### config.mk
export PLATFORM = ihp-sg13g2
export DESIGN_NAME = snn_csr_router
export DESIGN_NICKNAME = d
export VERILOG_FILES = /design/src/rtl/snn_csr_router.sv
export SDC_FILE = /design/constraint.sdc
export NUM_CORES = 1
export LEC_CHECK = 0
export BUFFER_PORTS_ARGS = -buffer_cell sg13g2_buf_2
export CAP_MARGIN = 20
export CORE_MARGIN = 20
export CORE_UTILIZATION = 50
export DETAILED_ROUTE_END_ITERATION = 10
export MAX_ROUTING_LAYER = Metal4
export PLACE_DENSITY = 0.92
export SYNTH_ARGS = -nofsm -noshare
export SYNTH_HDL_FRONTEND = slang
export SYNTH_SLANG_ARGS = --single-unit
### constraint.sdc
create_clock -name clk -period 1.5 [get_ports clk]
set_input_delay 0.15 -clock clk [delete_from_list [all_inputs] [get_ports clk]]
set_output_delay 0.15 -clock clk [all_outputs]
set_load 0.01 [all_outputs]
### src/rtl/snn_csr_router.sv
// snn_csr_router: host CSR access router for NUM_UNITS SNN units. Defining SNN_CSR_ROUTER_STATS_EN adds saturating transaction/error counters.
module snn_csr_router #(
    parameter int          NUM_UNITS      = 2,
    parameter int          ADDR_WIDTH     = 16,
    parameter int          DATA_WIDTH     = 32,
    parameter int unsigned UNIT_STRIDE    = 16'h6000,
    parameter int unsigned REGION_SIZE    = 16'h1000,
    parameter int          NUM_REGIONS    = 4,
    parameter int          TIMEOUT_CYCLES = 64,
    localparam int         RW             = NUM_REGIONS > 1 ? $clog2(NUM_REGIONS) : 1,
    localparam int         OW             = $clog2(REGION_SIZE)
) (
    input  logic                            clk,
    input  logic                            rst,
    input  logic                            req_valid,
    output logic                            req_ready,
    input  logic                            req_write,
    input  logic [ADDR_WIDTH-1:0]           req_addr,
    input  logic [DATA_WIDTH-1:0]           req_wdata,
    output logic                            rsp_valid,
    input  logic                            rsp_ready,
    output logic [DATA_WIDTH-1:0]           rsp_rdata,
    output logic                            rsp_err,
    output logic [NUM_UNITS-1:0]            unit_req,
    output logic [RW-1:0]                   unit_region,
    output logic [OW-1:0]                   unit_offset,
    output logic                            unit_write,
    output logic [DATA_WIDTH-1:0]           unit_wdata,
    input  logic [NUM_UNITS-1:0]            unit_ack,
    input  logic [NUM_UNITS*DATA_WIDTH-1:0] unit_rdata
`ifdef SNN_CSR_ROUTER_STATS_EN
    ,
    output logic [15:0]                     stat_txn_cnt,
    output logic [15:0]                     stat_err_cnt
`endif
);
    localparam int UW = NUM_UNITS > 1 ? $clog2(NUM_UNITS) : 1;
    localparam int CW = $clog2(TIMEOUT_CYCLES) + 1;

    typedef enum logic [1:0] {IDLE, ISSUE, RESP} state_t;

    state_t                 state_q, state_d;
    logic [UW-1:0]          unit_sel_q, unit_sel_d;
    logic [NUM_UNITS-1:0]   unit_req_q, unit_req_d;
    logic [RW-1:0]          region_q, region_d;
    logic [OW-1:0]          offset_q, offset_d;
    logic                   write_q, write_d;
    logic [DATA_WIDTH-1:0]  wdata_q, wdata_d;
    logic [CW-1:0]          cnt_q, cnt_d;
    logic [DATA_WIDTH-1:0]  rdata_q, rdata_d;
    logic                   err_q, err_d;
    logic [UW-1:0]          dec_unit;
    logic [31:0]            dec_rel;
    logic [31:0]            dec_region;
    logic                   dec_err;
    logic [DATA_WIDTH-1:0]  sel_rdata;
    logic                   ack_hit;

    // Highest unit whose base lies at or below the address owns it.
    always_comb begin
        dec_unit = '0;
        dec_rel  = 32'(req_addr);
        for (int u = 1; u < NUM_UNITS; u++)
            if (32'(req_addr) >= 32'(u) * UNIT_STRIDE) begin
                dec_unit = UW'(u);
                dec_rel  = 32'(req_addr) - 32'(u) * UNIT_STRIDE;
            end
    end

    assign dec_region = dec_rel >> OW;
    assign dec_err    = dec_region >= 32'(NUM_REGIONS);
    assign sel_rdata  = unit_rdata[32'(unit_sel_q) * DATA_WIDTH +: DATA_WIDTH];
    assign ack_hit    = unit_ack[unit_sel_q];

    always_comb begin
        state_d    = state_q;
        unit_sel_d = unit_sel_q;
        unit_req_d = unit_req_q;
        region_d   = region_q;
        offset_d   = offset_q;
        write_d    = write_q;
        wdata_d    = wdata_q;
        cnt_d      = cnt_q;
        rdata_d    = rdata_q;
        err_d      = err_q;
        if (state_q == IDLE && req_valid) begin
            unit_sel_d = dec_unit;
            region_d   = dec_region[RW-1:0];
            offset_d   = dec_rel[OW-1:0];
            write_d    = req_write;
            wdata_d    = req_wdata;
            cnt_d      = '0;
            rdata_d    = '0;
            err_d      = dec_err;
            unit_req_d = dec_err ? '0 : NUM_UNITS'(1) << dec_unit;
            state_d    = dec_err ? RESP : ISSUE;
        end else if (state_q == ISSUE) begin
            cnt_d = cnt_q + CW'(1);
            // A same-cycle ack takes precedence over the timeout.
            if (ack_hit || cnt_q == CW'(TIMEOUT_CYCLES - 1)) begin
                state_d    = RESP;
                unit_req_d = '0;
                err_d      = !ack_hit;
                rdata_d    = (ack_hit && !write_q) ? sel_rdata : '0;
            end
        end else if (state_q == RESP && rsp_ready) begin
            state_d = IDLE;
            cnt_d   = '0;
            rdata_d = '0;
            err_d   = 1'b0;
        end
    end

    always_ff @(posedge clk) begin
        if (rst) begin
            state_q    <= IDLE;
            unit_sel_q <= '0;
            unit_req_q <= '0;
            region_q   <= '0;
            offset_q   <= '0;
            write_q    <= 1'b0;
            wdata_q    <= '0;
            cnt_q      <= '0;
            rdata_q    <= '0;
            err_q      <= 1'b0;
        end else begin
            state_q    <= state_d;
            unit_sel_q <= unit_sel_d;
            unit_req_q <= unit_req_d;
            region_q   <= region_d;
            offset_q   <= offset_d;
            write_q    <= write_d;
            wdata_q    <= wdata_d;
            cnt_q      <= cnt_d;
            rdata_q    <= rdata_d;
            err_q      <= err_d;
        end
    end

    assign req_ready   = state_q == IDLE && !rst;
    assign rsp_valid   = state_q == RESP;
    assign rsp_rdata   = rdata_q;
    assign rsp_err     = err_q;
    assign unit_req    = unit_req_q;
    assign unit_region = region_q;
    assign unit_offset = offset_q;
    assign unit_write  = write_q;
    assign unit_wdata  = wdata_q;

`ifdef SNN_CSR_ROUTER_STATS_EN
    logic [15:0] txn_q, errc_q;

    always_ff @(posedge clk) begin
        if (rst) begin
            txn_q  <= '0;
            errc_q <= '0;
        end else if (state_q == RESP && rsp_ready) begin
            if (txn_q != 16'hFFFF) txn_q <= txn_q + 16'd1;
            if (err_q && errc_q != 16'hFFFF) errc_q <= errc_q + 16'd1;
        end
    end

    assign stat_txn_cnt = txn_q;
    assign stat_err_cnt = errc_q;
`endif
endmodule

==> results.md, run 1 <==
- Status: complete, but fails checks
- Violations in the final reports: max-fanout violations
- Fin crit period: 1350 ps
- Max-capacitance violation count: 0
- Areal power density over the cells: 490 nW/µm²
- Hold Path End: rsp_rdata[13]
- Drt wl/cell: 26.6 µm
- Yosys top cell by area: sg13g2_dfrbpq_1
- Path type of the worst setup path: reg -> reg
- Required time at the worst-slack endpoint: 1700 ps
- Fillcell total: 684
- Total clock buffers created by CTS: 17
- Worst clock skew on the final layout: 3.16 ps
- First-pass iteration count of the detailed router: 5
- Routed wl Metal4: 1.19 mm
- Max-Slew Margin vs Limit: 86.1%
- Largest net degree at the start of global routing: 17
- Antenna diode count: 0
- Half-perimeter wire length after placement: 16.9 mm
- Maximum buffer depth of the clock tree: 2
- Synth Warn #: 1
- Buffers on Ports: 202
- Maximum frequency from static timing analysis: 740 MHz
- Die Ht: 168 µm
- Setup TNS: 0 ps
- # DRC: 0
- Via count normalized by instance count: 5.34
- Area of the mapped netlist: 8190 µm²
- H-tree levels: 4
- Unique masters post-synth: 28
- Total global routing overflow: 0
- Synthesized area per cell: 17.1 µm²
- Die area: 28200 µm²
- Area occupied by registers: 4510 µm²
- Core Area: 15900 µm²
- Setup-violating endpoint count in the final report: 0
- CTS tree: done
- Seq/Total Area, Yosys: 55.1%
- Number of hold violations in the final report: 0
- # placed instances: 779
- Area share of the largest cell type after synthesis: 55.1%
- Largest vdd supply drop: 6.11 mV
- Hold path startpoint: unit_rdata[13]
- Share of post-route cells with drive strength above 1: 27.3%
- Skew-Pair Late Insertion Delay: 330 ps
- Largest fanout on the critical path: 8
- Number of antenna violations at the first check in global routing: 0
- Initial Utilization: 51.4%
- Pins over their fanout limit: 1
- Area grow syn2layout: 43.0%
- Sink Count: 92
- Area occupied by multi-input gates: 2980 µm²
- CTS Root Buffer Type: sg13g2_buf_4
- Cts repair resizes: 0
- Dominant synthesized flop cell: sg13g2_dfrbpq_1
- Design area: 11700 µm²
- Weighted congestion reported at the end of routability-driven placement: 0.780
- Max-slew violations: 0
- Count of mapped cells out of synthesis: 478
- Routed length on Metal3: 9.63 mm
- Slew @ Worst Pin: 349 ps
- Die W: 168 µm
- NumNets Final: 964
- Clock-pin slew reported for the worst setup and hold paths after clock tree synthesis: 40 ps
- Post-CTS Setup Inserts: 0
- Register-to-Register Path Depth: 6
- Number of tap instances: 0
- Number of top-level pins: 203
- Reg-to-reg critical path endpoint: rsp_rdata[12]
- Vias in the first global route: 4633
- Crit path launch type: flip-flop
- Register-to-Register Setup Slack: 150 ps
- Kind of path behind the tightest hold check: in -> reg
- Placement-stage cell area: 10500 µm²
- Final wirelength: 22.6 mm
- Iter 0 DRT Violations: 357
- Top cells by area in the synthesized netlist: sg13g2_dfrbpq_1, sg13g2_nand2_1, sg13g2_mux2_1, sg13g2_a21oi_1, sg13g2_o21ai_1
- Number of storage elements in the synthesis netlist: 92
- RR Startpoint: state_q[0]
- DRT antenna net count: 0
- Leakage power of the design: 354 nW
- Total via count in the routed design: 4523
- Worst endpoint data arrival time: 1550 ps
- Number of core rows: 33
- WL Metal2: 11.7 mm
- Setup repair after global routing missed its margin: false
- Wire length of the first global-routing pass: 33.7 mm
- Number of stages on the worst hold path: 4
- Tcrit/Tclk final: 90.1%
- Final Instance Count excl. Fillers: 847
- Worst setup EP type: flip-flop
- Total Routing Usage GR: 14.8%
-- routing by layer --
layer / track usage (%) / part of all wire [%] / vias to the layer above
Metal1: - / - / 2276
Metal3: 15.4 / 43 / 178
Metal2: 28.3 / 52 / 2069
Metal5: - / 0 / -
Metal4: 0.533 / 5.3 / 0
-- cells in the final DEF (no fill, tap or decap), types with 3 or more instances in the layout --
cell type,Yosys,routed
sg13g2_mux2_1,38,38
sg13g2_nand2_1,131,131
sg13g2_nand2b_1,3,3
sg13g2_buf_1,14,32
sg13g2_a21oi_1,58,58
sg13g2_nand3_1,4,4
sg13g2_tiehi,1,92
sg13g2_dlygate4sd3_1,0,47
sg13g2_a22oi_1,4,4
sg13g2_nor2_1,9,9
sg13g2_nor3_1,10,10
sg13g2_buf_8,2,16
sg13g2_inv_1,38,42
sg13g2_buf_2,11,213
sg13g2_nor4_1,4,4
sg13g2_dfrbpq_1,92,92
sg13g2_o21ai_1,35,35
-- cell usage after synthesis, types with 3 or more instances --
library cell     instances
sg13g2_nand2_1         131
sg13g2_dfrbpq_1         92
sg13g2_a21oi_1          58
sg13g2_inv_1            38
sg13g2_mux2_1           38
sg13g2_o21ai_1          35
sg13g2_buf_1            14
sg13g2_buf_2            11
sg13g2_nor3_1           10
sg13g2_nor2_1            9
sg13g2_a22oi_1           4
sg13g2_buf_16            4
sg13g2_buf_4             4
sg13g2_nand3_1           4
sg13g2_nor4_1            4
sg13g2_nand2b_1          3
-- power breakdown --
group          internal [W]  total (W)  switching (W)
Combinational      0.000379   0.000775       0.000395
Clock              0.000812    0.00142       0.000610
Sequential          0.00349    0.00354      0.0000517
-- worst max-delay path: stages, from the launching register on --
cell and delay (ps):
sg13g2_dfrbpq_1 260, sg13g2_nor2b_2 220, sg13g2_and3_1 280, sg13g2_buf_2 130, sg13g2_buf_1 170, sg13g2_nand2_1 110
sg13g2_o21ai_1 60
-- how the worst max path moves through the flow --
stage,start,endpoint,slack (ps),depth (start not counted)
6_report,state_q[0],rsp_rdata[12],150,6
5_1_grt,state_q[0],rsp_rdata[12],60,6
4_1_cts,state_q[0],rsp_rdata[12],160,6
3_5_place_dp,state_q[0],rsp_rdata[16],180,6
3_3_place_gp,unit_sel_q,rsp_rdata[4],270,6
2_1_floorplan,state_q[0],rsp_rdata[0],430,8
-- cell type report --
| type | instances | area share (%) |
|---|---|---|
| Clock inverter | 4 | 0.186 |
| Multi-Input combinational cell | 312 | 25.4 |
| Clock buffer | 17 | 3.35 |
| Timing Repair Buffer | 292 | 25.1 |
| Inverter | 38 | 1.77 |
| Tie cell | 92 | 5.70 |
| Sequential cell | 92 | 38.5 |
-- cells by family after synthesis --
family,share of synthesized area [%]
AND/OR/NAND/NOR,16.6
flip-flops,55.1
other,0.0887
AO/OA/AOI/OAI,11.0
XOR/XNOR,0.355
multiplexers,8.42
buffers and inverters,8.49
-- per-stage QoR --
stage / worst slack [ps] / power, W / util, % / hold slack (ps)
floorplan: 430 / 0.00400 / - / 256
global placement: 273 / 0.00422 / 66.0 / 285
detailed placement: 185 / 0.00425 / 66.1 / 289
CTS: 157 / 0.00574 / 73.4 / 0.914
global route: 56.8 / 0.00592 / 73.5 / 78.6
finish: 148 / 0.00574 / 73.5 / 94.9
-- flip-flops by register name, summed over array words and instances (netlist names), 2 cells and up --
name	flops
rsp_rdata	32
state_q	2
unit_req	2
unit_wdata	32
unit_region	2
unit_offset	12
cnt_q	7
-- what timing repair did --
| action | in CTS | in global routing |
|---|---|---|
| endpoints found under the hold margin | 46 | 1 |
| hold buffers | 46 | 1 |
| setup endpoints to repair | 0 | 0 |
No activity file was read; power rests on OpenSTA's default activity.
==> run 2, diff against run 1 <==
CORE_ASPECT_RATIO = 1.75   (was default)
CORE_UTILIZATION = 51   (was 50)
CTS_BUF_LIST = sg13g2_buf_8   (was default)
PLACE_DENSITY = 0.94   (was 0.92)
==> results.md, run 2 (synthesis gave the netlist of run 1 again) <==
- Status: complete, but fails checks
- Violations in the final reports: max-fanout violations
- Fillcell total: 699 (+2.2%)
- Worst path max stage delay: 260 ps (-20 ps)
- Metal4 capacity usage during global routing: 0.399% (-0.13 points)
- Largest vdd supply drop: 7.20 mV (+18%)
- DRT antenna net count: 0 (unchanged)
- Max-slew violations: 0 (unchanged)
- Total global routing overflow: 0 (unchanged)
- Cell with the most instances on the worst path: sg13g2_buf_1
- CTS Root Buffer Type: sg13g2_buf_8
- Setup repair after global routing missed its margin: false
- Cell-by-cell listing of the critical path: buf_1 -> nor2b_2 -> and3_1 -> buf_8 -> buf_1 -> nand2_1 -> o21ai_1
- Tcrit/Tclk final: 93.3% (+3.2 points)
- Half-perimeter wire length after placement: 17.1 mm (+1.3%)
- Slowest cell on the critical path: sg13g2_and3_1
- Final wirelength: 20.1 mm (-11%)
- Maximum buffer depth of the clock tree: 2 (unchanged)
- Via count normalized by instance count: 5.23 (-2.0%)
- Clock-pin slew reported for the worst setup and hold paths after clock tree synthesis: 30 ps (about the same)
- Die area: 28200 µm² (about the same)
- Initial Utilization: 52.7% (+1.3 points)
- Cts repair resizes: 0 (unchanged)
- Vias in the first global route: 4231 (-8.7%)
- Total via count in the routed design: 4192 (-7.3%)
- Share of post-route cells with drive strength above 1: 28.3% (+1.1 points)
- Total Routing Usage GR: 13.4% (-1.4 points)
- Highest-count cells in the layout ignoring fill and taps: sg13g2_buf_2, sg13g2_nand2_1, sg13g2_dfrbpq_1, sg13g2_tiehi, sg13g2_a21oi_1
- Post-CTS Setup Inserts: 0 (unchanged)
- Number of tap instances: 0 (unchanged)
- Worst clock skew on the final layout: 5.78 ps (+2.62 ps)
- Pins over their fanout limit: 1 (unchanged)
- Drt wl/cell: 25.1 µm (-5.7%)
- Number of hold violations in the final report: 0 (unchanged)
- # placed instances: 780 (+0.13%)
- NumNets Final: 918 (-4.8%)
- Pre-CTS setup slack: 140 ps (-45.3 ps)
- Antenna diode count: 0 (unchanged)
- Number of core rows: 43 (+30%)
- Sink Count: 92 (unchanged)
- Global-route track usage on Metal2: 25.1% (-3.2 points)
- Setup TNS: 0 ps (unchanged)
- Buffers on Ports: 202 (unchanged)
- H-tree levels: 4 (unchanged)
- Weighted congestion reported at the end of routability-driven placement: 0.774 (-0.82%)
- Setup-violating endpoint count in the final report: 0 (unchanged)
- First-pass iteration count of the detailed router: 4 (-1)
- Final Instance Count excl. Fillers: 801 (-5.4%)
- Iter 0 DRT Violations: 315 (-12%)
- Areal power density over the cells: 517 nW/µm² (+5.4%)
- Number of antenna violations at the first check in global routing: 0 (unchanged)
- Number of hold-repair buffers added at the cts stage: 0 (-100%)
- Die Ht: 208 µm (+24%)
- Crit path launch type: flip-flop
- Fin crit period: 1400 ps (+47.6 ps)
- Area grow syn2layout: 34.0%
- Kind of path behind the tightest hold check: in -> reg
- Required time at the worst-slack endpoint: 1590 ps (-110 ps)
- Number of top-level pins: 203 (unchanged)
- Worst setup EP type: flip-flop
- Largest net degree at the start of global routing: 17 (unchanged)
- Path type of the worst setup path: reg -> reg
- Total clock buffers created by CTS: 17 (unchanged)
- Leading cell type in the layout, fill and taps excluded: sg13g2_buf_2
- Die W: 136 µm (-19%)
- GR peak layer: Metal2
- Wire length of the first global-routing pass: 29.5 mm (-12%)
- Core Area: 15500 µm² (-2.5%)
- Final WS setup: 101 ps (-47.6 ps)
- Maximum frequency from static timing analysis: 715 MHz (-3.4%)
- Slew @ Worst Pin: 224 ps (-125 ps)
- Worst endpoint data arrival time: 1490 ps (-60 ps)
- CTS tree: done
- Leakage power of the design: 358 nW (+1.1%)
- Max-Slew Margin vs Limit: 91.1% (+5.0 points)
- Largest fanout on the critical path: 8 (unchanged)
- Overall power of the completed layout: 0.00567 W (-1.2%)
- Metal3 usage: 14.5% (-0.94 points)
- # DRC: 0 (unchanged)
- Skew-Pair Late Insertion Delay: 230 ps (-100 ps)
- Max-capacitance violation count: 0 (unchanged)
## run 2: power breakdown
part | internal, W | switching [W]
clock | 0.000833 | 0.000606
combinational | 0.000316 | 0.000375
sequential | 0.00349 | 0.0000482
total | 0.00464 | 0.00103
## run 2: critical path: cells and delay by family (launching register included)
family                 cells  cell delay [ps]
AOI/OAI and AO/OA          1               60
buffers and inverters      3              440
DFF                        1              190
and+or+nand+nor            3              570
## run 2: metal layers
layer / up-vias / routed length [µm]
Metal5: - / 0
Metal1: 2188 / -
Metal4: 0 / 811
Metal3: 134 / 8850
Metal2: 1870 / 10400
## run 2: path summary, 6_finish.rpt
check                start       endpoint  slack [ps]  cells after the start
max             state_q[0]  rsp_rdata[21]         100                      7
min           req_wdata[6]  unit_wdata[6]          90                      3
max reg2reg     state_q[0]  rsp_rdata[21]         100                      7
min reg2reg  unit_wdata[2]  unit_wdata[2]         300                      2
## run 2: layout make-up
cell class	instances	area (µm²)	share of cell area, %
flip-flops and latches	92	4510	41.1
clock buffers	17	401	3.65
clock inverters	4	21.8	0.198
tie cells	92	668	6.09
multi-input cells	312	2980	27.1
repair buffers	246	2190	20.0
inverters	38	207	1.89
## run 2: per-stage QoR
stage	util [%]	hold WS, ps	area (µm²)
after floorplan	-	256	8850
after global placement	67.9	287	10500
after detailed placement	67.9	289	10500
after CTS	70.7	76.6	11000
after global routing	70.7	59.5	11000
final	70.7	90.6	11000
